[src/rtl/btn_probe_pkg.sv]
// Shared definitions for the button debounce / LED toggle probe source.
//   - db_state_e  : debounce FSM state encoding
//   - db_cycles() : stable-time length in clock cycles from clock rate and ms
//   - PRESS_CNT_W : width of the debounced press counter
package btn_probe_pkg;

  typedef enum logic [1:0] {
    REL    = 2'd0,
    WAIT_P = 2'd1,
    PRS    = 2'd2,
    WAIT_R = 2'd3
  } db_state_e;

  localparam int PRESS_CNT_W = 8;

  // Computed in 64 bits so large clock rates do not overflow; a zero result is
  // clamped to one cycle so the counter always has something to count.
  function automatic int db_cycles(input int clk_hz, input int debounce_ms);
    longint c;
    c = (longint'(clk_hz) * longint'(debounce_ms)) / 64'sd1000;
    if (c < 1) c = 1;
    return int'(c);
  endfunction

endpackage

[src/rtl/btn_debounce.sv]
// Button synchroniser and debouncer.
//   i_clk    : system clock
//   i_rst_n  : synchronous reset, active-low
//   i_btn    : raw asynchronous button pin
//   o_btn    : debounced level, active-high (1 = pressed)
//
// state  | meaning
// REL    | released, waiting for a pressed sample
// WAIT_P | pressed samples seen, counting stable time
// PRS    | pressed, waiting for a released sample
// WAIT_R | released samples seen, counting stable time
module btn_debounce
  import btn_probe_pkg::*;
#(
  parameter int DB_CYCLES      = 4,
  parameter int SYNC_STAGES    = 2,
  parameter int BTN_ACTIVE_LOW = 1
) (
  input  logic i_clk,
  input  logic i_rst_n,
  input  logic i_btn,
  output logic o_btn
);

  localparam int               CNT_W        = $clog2(DB_CYCLES + 1);
  localparam logic             RAW_RELEASED = (BTN_ACTIVE_LOW != 0);
  localparam logic [CNT_W-1:0] CNT_MAX      = CNT_W'(DB_CYCLES);
  localparam logic [CNT_W-1:0] CNT_ONE      = CNT_W'(1);

  logic [SYNC_STAGES-1:0] r_sync;
  logic                   w_s;
  db_state_e              r_state;
  db_state_e              w_state_nxt;
  logic [CNT_W-1:0]       r_cnt;
  logic [CNT_W-1:0]       w_cnt_nxt;
  logic                   r_btn;
  logic                   w_btn_nxt;

  // Reset preloads the chain with the released pin level so leaving reset
  // never looks like an edge.
  always_ff @(posedge i_clk) begin
    if (!i_rst_n) r_sync <= {SYNC_STAGES{RAW_RELEASED}};
    else          r_sync <= {r_sync[SYNC_STAGES-2:0], i_btn};
  end

  // XOR with the released level normalises to active-high.
  assign w_s = r_sync[SYNC_STAGES-1] ^ RAW_RELEASED;

  always_ff @(posedge i_clk) begin
    if (!i_rst_n) begin
      r_state <= REL;
      r_cnt   <= '0;
      r_btn   <= 1'b0;
    end else begin
      r_state <= w_state_nxt;
      r_cnt   <= w_cnt_nxt;
      r_btn   <= w_btn_nxt;
    end
  end

  always_comb begin
    w_state_nxt = r_state;
    w_cnt_nxt   = r_cnt;
    w_btn_nxt   = r_btn;
    unique case (r_state)
      REL: begin
        if (w_s) begin
          w_state_nxt = WAIT_P;
          w_cnt_nxt   = CNT_ONE;
        end
      end
      WAIT_P: begin
        if (!w_s) begin
          w_state_nxt = REL;
          w_cnt_nxt   = '0;
        end else if (r_cnt == CNT_MAX) begin
          w_state_nxt = PRS;
          w_cnt_nxt   = '0;
          w_btn_nxt   = 1'b1;
        end else begin
          w_cnt_nxt = r_cnt + CNT_ONE;
        end
      end
      PRS: begin
        if (!w_s) begin
          w_state_nxt = WAIT_R;
          w_cnt_nxt   = CNT_ONE;
        end
      end
      WAIT_R: begin
        if (w_s) begin
          w_state_nxt = PRS;
          w_cnt_nxt   = '0;
        end else if (r_cnt == CNT_MAX) begin
          w_state_nxt = REL;
          w_cnt_nxt   = '0;
          w_btn_nxt   = 1'b0;
        end else begin
          w_cnt_nxt = r_cnt + CNT_ONE;
        end
      end
      default: begin
        w_state_nxt = REL;
        w_cnt_nxt   = '0;
        w_btn_nxt   = 1'b0;
      end
    endcase
  end

  assign o_btn = r_btn;

endmodule

[src/rtl/btn_debounce_toggle.sv]
// Probe source stage: debounced button, press strobe, LED toggle, press
// counter and held-off analyser trigger.
//   i_clk       : system clock
//   i_rst_n     : synchronous reset, active-low
//   i_btn       : raw asynchronous button pin
//   o_btn       : debounced level, active-high
//   o_btn_old   : o_btn delayed one cycle
//   o_led       : LED drive, toggles once per debounced press
//   o_trigger   : one-cycle analyser trigger pulse
//   o_press_cnt : debounced press count, wraps
module btn_debounce_toggle
  import btn_probe_pkg::*;
#(
  parameter int CLK_HZ         = 27_000_000,
  parameter int DEBOUNCE_MS    = 10,
  parameter int SYNC_STAGES    = 2,
  parameter int BTN_ACTIVE_LOW = 1,
  parameter int TRIG_HOLDOFF   = 16
) (
  input  logic                   i_clk,
  input  logic                   i_rst_n,
  input  logic                   i_btn,
  output logic                   o_btn,
  output logic                   o_btn_old,
  output logic                   o_led,
  output logic                   o_trigger,
  output logic [PRESS_CNT_W-1:0] o_press_cnt
);

  localparam int DB_CYCLES = db_cycles(CLK_HZ, DEBOUNCE_MS);
  // Keep at least one bit so TRIG_HOLDOFF=0 still elaborates.
  localparam int HOLD_W    = (TRIG_HOLDOFF < 1) ? 1 : $clog2(TRIG_HOLDOFF + 1);

  logic                   w_btn;
  logic                   w_press;
  logic                   w_trig;
  logic                   r_btn_old;
  logic                   r_led;
  logic                   r_trigger;
  logic [PRESS_CNT_W-1:0] r_press_cnt;
  logic [HOLD_W-1:0]      r_hold;

  btn_debounce #(
    .DB_CYCLES      (DB_CYCLES),
    .SYNC_STAGES    (SYNC_STAGES),
    .BTN_ACTIVE_LOW (BTN_ACTIVE_LOW)
  ) u_debounce (
    .i_clk   (i_clk),
    .i_rst_n (i_rst_n),
    .i_btn   (i_btn),
    .o_btn   (w_btn)
  );

  assign w_press = w_btn & ~r_btn_old;
  assign w_trig  = w_press & (r_hold == '0);

  always_ff @(posedge i_clk) begin
    if (!i_rst_n) begin
      r_btn_old   <= 1'b0;
      r_led       <= 1'b0;
      r_trigger   <= 1'b0;
      r_press_cnt <= '0;
      r_hold      <= '0;
    end else begin
      r_btn_old <= w_btn;
      r_trigger <= w_trig;
      if (w_press) begin
        r_led       <= ~r_led;
        r_press_cnt <= r_press_cnt + PRESS_CNT_W'(1);
      end
      // Presses inside the hold-off window still toggle and count.
      if (w_trig)            r_hold <= HOLD_W'(TRIG_HOLDOFF);
      else if (r_hold != '0) r_hold <= r_hold - HOLD_W'(1);
    end
  end

  assign o_btn       = w_btn;
  assign o_btn_old   = r_btn_old;
  assign o_led       = r_led;
  assign o_trigger   = r_trigger;
  assign o_press_cnt = r_press_cnt;

endmodule

[config.mk]
export PLATFORM = asap7
export DESIGN_NAME = btn_debounce_toggle
export DESIGN_NICKNAME = d
export VERILOG_FILES = /design/src/rtl/btn_probe_pkg.sv /design/src/rtl/btn_debounce.sv /design/src/rtl/btn_debounce_toggle.sv
export SDC_FILE = /design/constraint.sdc
export NUM_CORES = 1
export LEC_CHECK = 0
export ABC_AREA = 1
export ABC_CLOCK_PERIOD_IN_PS = 850
export BUFFER_PORTS_ARGS = -buffer_cell BUFx2_ASAP7_75t_R
export CAP_MARGIN = 15
export CORE_ASPECT_RATIO = 1.75
export CORE_MARGIN = 2
export CORE_UTILIZATION = 50
export CORNER = WC
export DETAILED_ROUTE_END_ITERATION = 10
export HOLD_SLACK_MARGIN = 8.0
export PLACE_DENSITY = 0.7
export SYNTH_ARGS = -nofsm -noshare
export SYNTH_HDL_FRONTEND = slang
export SYNTH_SLANG_ARGS = --single-unit
[constraint.sdc]
# times in ps, capacitances in fF
create_clock -name i_clk -period 850 [get_ports i_clk]
set_input_delay 42.5 -clock i_clk [delete_from_list [all_inputs] [get_ports i_clk]]
set_output_delay 42.5 -clock i_clk [all_outputs]
set_load 5 [all_outputs]
==> results of run 1 <==
==> per-layer routing <==
layer | track usage (%) | vias to the layer above
M7 | 0 | -
M6 | 0 | 0
M4 | 1.47 | 15
M1 | - | 900
M2 | 7.96 | 1112
M5 | 1.89 | 0
M3 | 11.7 | 53
==> Yosys cell counts <==
cell type  count
DFFHQNx1      40
AOI21x1       16
NAND3x1        7
AND4x1         6
AND3x1        15
AOI22x1        1
NAND2x2        1
BUFx6f         1
OA21x2         7
INVx2          5
AOI211x1       2
NOR2x1        31
AND2x2        11
OR4x1          4
AND2x4         2
OR3x1          3
AND3x2         4
NOR2x2         4
OR2x2          2
NAND3x2        1
OAI21x1       13
NOR3x1         3
OA211x2        1
XNOR2x2        1
NAND2x1       32
BUFx3          1
AO21x1        12
BUFx2          5
XOR2x2         3
INVx1         35
==> stage by stage <==
stage,instances,setup WS [ps],util [%]
detailed placement,355,404,56.3
finish,364,401,57.5
global route,364,378,57.5
CTS,363,400,57.4
floorplan,269,452,-
global placement,355,406,56.3
==> registers in the layout (all words and copies together) (netlist names) <==
signal,count
u_debounce.r_cnt,19
o_btn_old,1
o_press_cnt,8
o_trigger,1
u_debounce.r_state,2
o_led,1
r_hold,5
u_debounce.r_sync,2
u_debounce.o_btn,1
==> power groups by stage <==
stage | Clock, W | Combinational [W] | Sequential, W
detailed placement | 0 | 0.0000106 | 0.0000502
CTS | 0.0000235 | 0.0000107 | 0.0000483
floorplan | 0 | 0.0000103 | 0.0000499
finish | 0.0000232 | 0.0000107 | 0.0000482
global route | 0.0000248 | 0.0000113 | 0.0000484
global placement | 0 | 0.0000105 | 0.0000502
==> logic make-up after synthesis <==
family	Yosys count	share of synthesized area (%)
compound gates	52	17.4
simple gates	126	38.0
buf+inv	47	7.32
xor+xnor	4	1.94
flops	40	35.3
==> worst min-delay path by stage <==
| stage | from | end | cells past startpoint |
|---|---|---|---|
| floorplan | i_btn | u_debounce.r_sync[0] | 1 |
| global placement | u_debounce.r_sync[0] | u_debounce.r_sync[1] | 1 |
| detailed placement | u_debounce.r_sync[0] | u_debounce.r_sync[1] | 1 |
| CTS | i_rst_n | u_debounce.r_sync[1] | 2 |
| global route | i_rst_n | u_debounce.r_sync[1] | 2 |
| finish | i_rst_n | u_debounce.r_sync[1] | 2 |
==> layout make-up <==
type	count	area, um2
clock buffers	7	0.642
fillers	357	27.1
inverters	40	1.82
multi-input cells	182	19.0
flip-flops and latches	40	11.7
well taps	78	2.27
repair buffers	17	1.24
==> key figures, run 1 <==
Run status
  – Run status: complete, no violations

Logic synthesis
  – Yosys cell types: 30
  – Synth Warn #: 1
  – Cells after Synth: 269
  – Post-synth net total: 272
  – Mean Syn Cell Area: 0.123 um2
  – Synth Register Bits: 40
  – Sequential fraction of the synthesis area: 35.3%
  – Post-synth top area cell: DFFHQNx1
  – Top cell type's share of synthesized area: 35.3%
  – Cell area after synthesis: 33.1 um2
  – Synth top area cells: DFFHQNx1 35%, NAND2x1 8.5%, NOR2x1 8.2%, AOI21x1 5.6%, INVx1 4.6%

CTS
  – H-tree levels: 2
  – Cts hold-fix bufs: 1
  – Postcts setup bufs: 0
  – CTS tree: built
  – Clock transition at path regs: 54 ps
  – CTS Buffer Depth: 2
  – Clk sinks: 40
  – CTS resizes: 0
  – Later-pin clock latency in the skew report: 81 ps
  – CTS Buf Count: 5
  – Root Driver: BUFx2

GRT
  – Congestion Overflow GR: 0
  – Gr usage total: 4.82%
  – Vias in the first global route: 2,084
  – First-pass GRT wire length: 912 um
  – Largest net degree at the start of global routing: 18

STA
  – Clk_skew: 7.08 ps
  – Worst hold slack: 12.6 ps
  – Min cycle time layout: 449 ps
  – Max Slew Vio Count: 0
  – Number of hold violations in the final report: 0
  – Final setup viols: 0
  – Final period utilization: 52.8%
  – FMAX: 2230 MHz
  – Setup TNS: 0 ps
  – RSZ-0062 raised after global routing: false
  – Worst-margin pin slew: 182 ps
  – Slew margin rel.: 43.1%

Die
  – Core Box Area: 63.7 um2
  – Initial Util: 51.9%
  – Die H: 14.8 um
  – Row count: 39
  – Die area: 150 um2
  – Width of the die: 10.1 um
  – IO Count: 15

Drt
  – WL M3: 324 um
  – DR DRC count: 0
  – M2 WL: 186 um
  – DR WL/cell: 1.51 um
  – Vias per cell: 5.71
  – Final WL: 550 um
  – DR top layer: M5
  – M4 routed WL: 22 um
  – Initial DRC count: 50
  – Drt pass-1 iters: 4
  – Via count: 2,080
  – Final ANT Viol Nets: 0

Placement
  – PortBufs: 14
  – RD Place Congestion: 0.549
  – Dpl cell area: 35.8 um2
  – Detailed Place HPWL: 451 um

Finish
  – Final cell area excluding filler cells: 36.6 um2
  – N_diodes: 0
  – Most frequent cells in the layout: 40 x DFFHQNx1, 35 x INVx1, 32 x NAND2x1, 31 x NOR2x1, 23 x BUFx2
  – Fin nets: 289
  – Fraction of layout cells with a size suffix above 1: 23.1%
  – Area Overhead vs Synth: 10.8%
  – Most common cell after layout, fill and taps aside: DFFHQNx1

Power and ir drop
  – Clock power share: 28.2%
  – Leakage Power: 437 nW
  – Cell area power density: 2240 nW/um2
  – Reg power frac: 58.7%
  – Internal: 0.0000609 W
  – Total Power: 0.0000821 W
  – Max rail drop VDD: 0.576 mV
  – Sw Share: 25.3%
  – Psw: 0.0000208 W
  – Comb power frac: 13.1%

Worst setup path
  – CP max stage delay: 100 ps
  – Crit path cell chain: NOR2x1 -> NOR2x2 -> NAND2x1 -> INVx2 -> OR3x1 -> AOI21x1
  – Crit path max fanout: 11
  – Setup crit end kind: flop
  – R2R depth: 6
  – Buffers & Inverters on Critical Path: 1
  – Worst Setup Path Type: flop to flop
  – Worst setup endpoint: u_debounce.r_cnt[12]
  – FF-to-FF setup slack: 401 ps
  – Worst setup path start: u_debounce.r_state[1]
  – Slowest cell on the critical path: DFFHQNx1
  – Startpoint Class: flop
  – Worst EP arrival: 515 ps
  – Critical Path Stages: 6
  – Reg2Reg Capture Point: u_debounce.r_cnt[12]
  – Critical path required time: 916 ps
  – Family with the most delay on the worst path: simple AND/OR/NAND/NOR gates
  – RR Startpoint: u_debounce.r_state[1]

Worst hold path
  – Worst Hold Class: input port to flop

Flow run
  – Max Cap Viol: 0
(Power assumes the default switching activity.)
==> run 2, diff against run 1 <==
- ABC_CLOCK_PERIOD_IN_PS: 850 -> 470
- clock period: 850 -> 470 ps (I/O delays scaled with it)
==> run 2 against run 1 <==
First-iteration DRC count decreased by 8.0%. Final cell count is 1.1% higher. Highest routed layer unchanged. Power grew 69%. Worst setup slack got worse by 360 ps. Core utilization increased by 0.25 points. Die area unchanged. Combinational power grew 82%. Non-clock buffer count increased by 6. Routed wire length grew 3.3%. Sequential share of layout area down 0.14 points.
==> key figures, run 2 (synthesis gave the netlist of run 1 again) <==
Run status
  – Run status: complete, no violations

Placement
  – RD Place Congestion: 0.542
  – Placed insts: 361
  – Dpl cell area: 36.3 um2
  – Detailed Place HPWL: 465 um
  – PortBufs: 14

Drt
  – Final WL: 568 um
  – DR DRC count: 0
  – Final ANT Viol Nets: 0
  – Initial DRC count: 46
  – Vias per cell: 5.75
  – DR WL/cell: 1.54 um
  – Via count: 2,117
  – Drt pass-1 iters: 3

Finish
  – Register area: 11.7 um2
  – N_diodes: 0
  – Largest register FFs: 19
  – Most common cell after layout, fill and taps aside: DFFHQNx1
  – Area of the multi-input gates: 19.0 um2
  – Final cell area excluding filler cells: 36.8 um2
  – Filler cells: 372
  – Post-layout instance count excluding filler cells: 368
  – Most frequent cells in the layout: 40 x DFFHQNx1, 35 x INVx1, 32 x NAND2x1, 31 x NOR2x1, 28 x BUFx2
  – Fraction of layout cells with a size suffix above 1: 24.1%
  – Area Overhead vs Synth: 11.2%
  – Fin nets: 295
  – Largest register by flop count: u_debounce.r_cnt

CTS
  – Root Driver: BUFx2
  – CTS resizes: 0
  – CTS tree: built
  – Clock transition at path regs: 52 ps
  – CTS Buffer Depth: 2
  – H-tree levels: 2
  – Later-pin clock latency in the skew report: 80 ps
  – Clk sinks: 40
  – CTS Buf Count: 5

Die
  – Width of the die: 10.1 um
  – Core Box Area: 63.7 um2
  – Initial Util: 51.9%
  – Die H: 14.8 um
  – Row count: 39
  – Die area: 150 um2
  – IO Count: 15

STA
  – Max Slew Vio Count: 0
  – Clk_skew: 8.21 ps
  – Final setup viols: 0
  – Min cycle time layout: 430 ps
  – Final period utilization: 91.4%
  – Slew margin rel.: 57.0%
  – FMAX: 2330 MHz
  – Number of hold violations in the final report: 0
  – RSZ-0062 raised after global routing: false
  – Worst-margin pin slew: 138 ps
  – Setup TNS: 0 ps

Worst setup path
  – Setup crit end kind: flop
  – Worst Setup Path Type: flop to flop
  – Worst EP arrival: 489 ps
  – Critical path required time: 530 ps
  – Crit path max fanout: 6
  – Startpoint Class: flop

GRT
  – Congestion Overflow GR: 0
  – Gr usage total: 5.04%
  – First-pass GRT wire length: 962 um
  – Vias in the first global route: 2,095
  – Largest net degree at the start of global routing: 17

Flow run
  – Max Cap Viol: 0

Worst hold path
  – Worst Hold Class: input port to flop

Power and ir drop
  – Cell area power density: 3770 nW/um2
  – Leakage Power: 441 nW
  – Max rail drop VDD: 0.969 mV
==> run 2: cell count changes in the layout (fill, tap and decap cells not counted) <==
| cell | change |
|---|---|
| BUFx2 | +5 |
| BUFx10 | -1 |
==> run 2: worst paths after layout <==
kind / from / to / depth (start not counted) / slack, ps
worst max register to register: u_debounce.r_state[1] / u_debounce.r_cnt[18] / 7 / 40
worst min register to register: u_debounce.r_sync[0] / u_debounce.r_sync[1] / 1 / 68
worst max-delay path: u_debounce.r_state[1] / u_debounce.r_cnt[18] / 7 / 40
worst min-delay path: i_rst_n / u_debounce.r_sync[1] / 3 / 18
==> run 2: what timing repair did <==
action | 4_1_cts | 5_1_grt
setup buffers | 0 | 0
hold buffers | 2 | 0
endpoints found under the setup margin | 0 | 0
endpoints found under the hold margin | 1 | 0
==> run 2: metrics by stage <==
| step | setup WS [ps] | total power, W | hold slack (ps) | util, % |
|---|---|---|---|---|
| finish | 40.3 | 0.000139 | 18.1 | 57.7 |
| global route | 20.1 | 0.000143 | 16.2 | 57.7 |
| global placement | 44.8 | 0.000110 | 66.4 | 56.9 |
| detailed placement | 49.0 | 0.000110 | 66.5 | 56.9 |
| floorplan | 72.3 | 0.000109 | 40.5 | - |
| CTS | 40.4 | 0.000139 | 17.0 | 57.7 |
==> run 2: layer usage <==
metal / vias to the layer above / wire length (um) / global-route usage [%]
M3: 56 / 335 / 12.4
M1: 910 / - / -
M7: - / 0 / 0
M6: 0 / 0 / 0
M4: 15 / 21 / 1.24
M5: 0 / 17 / 1.70
M2: 1136 / 193 / 8.62
==> run 2: where the power goes <==
group / total, W / switching [W] / internal [W] / leakage, nW
combinational: 0.0000195 / 0.00000959 / 0.00000954 / 333
clock: 0.0000320 / 0.0000234 / 0.00000859 / 4.71
sequential: 0.0000871 / 0.00000331 / 0.0000837 / 103
==> run 2: area by class of cell <==
type | instances | share of cell area [%]
flip-flops and latches | 40 | 31.7
well taps | 78 | 6.19
clock buffers | 5 | 0.991
repair buffers | 23 | 4.56
inverters | 40 | 4.96
multi-input cells | 182 | 51.6
==> run 2: critical path, stage by stage (launching register included) <==
cell,delay [ps]
DFFHQNx1,100
NOR2x1,45
NOR2x2,45
NAND2x1,63
BUFx2,68
AND4x1,54
OAI21x1,16
INVx1,18
==> run 3, diff against run 2 <==
- ABC_CLOCK_PERIOD_IN_PS: 470 -> not set
- PLACE_DENSITY: 0.7 -> 0.81
- SYNTH_HIERARCHICAL: not set -> 1
- SYNTH_MINIMUM_KEEP_SIZE: not set -> 0
==> run 3 against run 2 <==
Maximum frequency is 6.9% higher. Clock power rose by 81%. First-iteration DRC count is 37% lower. Non-clock buffer count unchanged. Largest cell class unchanged.
==> key figures, run 3 <==
Drt
  – DR DRC count: 0
  – M2 WL: 197 um
  – Final ANT Viol Nets: 0
  – M4 routed WL: 30 um
  – Via count: 2,255
  – Initial DRC count: 29
  – DR WL/cell: 1.56 um
  – Drt pass-1 iters: 2
  – Final WL: 609 um
  – Vias per cell: 5.77
  – WL M3: 367 um

STA
  – Clk_skew: 4.67 ps
  – Slew margin rel.: 51.5%
  – RSZ-0062 raised after global routing: false
  – Setup TNS: 0 ps
  – FMAX: 2490 MHz
  – Setup ws final: 68.0 ps
  – Final setup viols: 0
  – Min cycle time layout: 402 ps
  – Final period utilization: 85.5%
  – Number of hold violations in the final report: 0
  – Max Slew Vio Count: 0
  – Worst-margin pin slew: 155 ps

CTS
  – CTS resizes: 0
  – Clk sinks: 40
  – H-tree levels: 2
  – Root Driver: BUFx4
  – CTS Buf Count: 5
  – Clock transition at path regs: 35 ps
  – Later-pin clock latency in the skew report: 81 ps
  – CTS Buffer Depth: 2
  – CTS tree: built

GRT
  – Busiest grt layer: M3
  – First-pass GRT wire length: 1020 um
  – Vias in the first global route: 2,234
  – M4 Usage GRT: 1.37%
  – Congestion Overflow GR: 0
  – Largest net degree at the start of global routing: 13
  – GR Util M3: 12.7%
  – M2 Use GR: 8.23%
  – Gr usage total: 5.02%

Die
  – Width of the die: 10.3 um
  – Initial Util: 51.7%
  – Die area: 155 um2
  – Row count: 40
  – Die H: 15.1 um
  – IO Count: 15
  – Core Box Area: 67.7 um2

Logic synthesis
  – Asr flop ratio synth: 0%
  – Synth Warn #: 33
  – Commonest cells post-synth: 42 x NAND2x1, 40 x DFFHQNx1, 37 x NOR2x1, 33 x INVx1, 18 x AOI21x1
  – Yosys cell types: 29
  – Synth top area cells: DFFHQNx1 33%, NAND2x1 11%, NOR2x1 9.3%, AOI21x1 6.0%, NAND3x1 5.5%
  – Main flop type after synthesis: DFFHQNx1
  – Post-synth net total: 288
  – Top cell type's share of synthesized area: 33.4%
  – Cell area after synthesis: 35.0 um2
  – Cells after Synth: 285
  – Sequential fraction of the synthesis area: 33.4%
  – Post-synth top area cell: DFFHQNx1
  – Synth Register Bits: 40
  – Most frequent cell after synthesis: NAND2x1
  – Mean Syn Cell Area: 0.123 um2

Finish
  – Largest register by flop count: u_debounce/r_cnt
  – Most common cell after layout, fill and taps aside: NAND2x1
  – Fin nets: 313
  – Fraction of layout cells with a size suffix above 1: 24.8%
  – Filler cells: 396
  – Area Overhead vs Synth: 13.3%
  – N_diodes: 0
  – Most frequent cells in the layout: 42 x NAND2x1, 40 x DFFHQNx1, 37 x NOR2x1, 33 x INVx1, 22 x BUFx2
  – Largest register FFs: 19

Worst setup path
  – Setup crit end kind: flop
  – Crit path max fanout: 9
  – RR Startpoint: u_debounce/r_sync[1]
  – FF-to-FF setup slack: 68 ps
  – Worst setup path start: u_debounce/r_sync[1]
  – Critical path required time: 531 ps
  – Startpoint Class: flop
  – Worst Setup Path Type: flop to flop
  – Worst EP arrival: 463 ps

Worst hold path
  – Worst Hold Class: input port to flop
  – Worst hold start: i_rst_n

Power and ir drop
  – Leakage Power: 458 nW
  – Max rail drop VDD: 1.39 mV
  – Cell area power density: 4680 nW/um2

Placement
  – PortBufs: 14
  – Place WS: 71.2 ps
  – RD Place Congestion: 0.531
  – Detailed Place HPWL: 494 um

Flow run
  – Max Cap Viol: 0

Run status
  – Run status: complete, no violations
run 3: cell count changes after synthesis, moves of 3 or more:
cell	before	now
NAND2x1	32	42
AND3x1	15	9
NOR2x1	31	37
AND2x2	11	16
AO21x1	12	17
NAND2x2	1	6
NAND3x1	7	12
AND3x2	4	0
OA21x2	7	3
BUFx2	5	2
OR4x1	4	1
run 3: report_power, final:
| group | switching (W) | leakage, nW | total [W] | internal (W) |
|---|---|---|---|---|
| Sequential | 0.00000460 | 103 | 0.0000906 | 0.0000859 |
| Combinational | 0.0000202 | 336 | 0.0000371 | 0.0000166 |
| Clock | 0.0000259 | 18.6 | 0.0000578 | 0.0000320 |
| Total | 0.0000507 | 458 | 0.000186 | 0.000134 |
run 3: cell type report:
cell class | count | area [um2] | area share, %
inverter | 39 | 1.85 | 4.67
multi-input combinational | 201 | 21.0 | 53.1
clock buffer | 8 | 1.04 | 2.61
tap | 80 | 2.33 | 5.89
timing repair buffer | 23 | 1.69 | 4.27
sequential | 40 | 11.7 | 29.4
run 3: timing repair:
action                                 4_1_cts  5_1_grt
setup buffers                                0        0
hold buffers                                 4        0
endpoints found under the hold margin        8        0
run 3: worst max-delay path: stages, from the launching register on:
cell	delay, ps
DFFHQNx1	93
XOR2x2	77
NAND2x2	30
INVx1	74
BUFx2	67
NAND2x1	21
AOI21x1	18
run 3: logic make-up after synthesis:
family	count (synthesis)	synth area share, %
AND/OR/NAND/NOR	142	40.7
XOR/XNOR	7	3.21
buffers and inverters	44	6.46
AO/OA/AOI/OAI	52	16.3
flip-flops	40	33.4
run 3: worst paths after layout:
path	end	cells past startpoint
worst min-delay path	r_hold[3]	3
worst max-delay path	u_debounce/r_cnt[7]	6
worst max register to register	u_debounce/r_cnt[7]	6
worst min register to register	u_debounce/r_sync[1]	1
run 3: metal layers:
layer  up-vias  part of all wire [%]
M6           0                     0
M5           0                   2.5
M7           -                     0
M1         954                     -
M2        1217                    32
M4          14                   4.9
M3          70                    60
run 3: per-stage QoR:
stage,utilization (%),cells,total power (W),instance area (um2),hold WS [ps]
6_report,58.6,391,0.000186,39.6,19.8
5_1_grt,58.6,391,0.000191,39.6,19.0
4_1_cts,58.6,391,0.000187,39.6,19.5
3_5_place_dp,56.6,379,0.000131,38.3,66.3
3_3_place_gp,56.6,379,0.000130,38.3,66.2
2_1_floorplan,-,285,0.000128,35.0,40.5
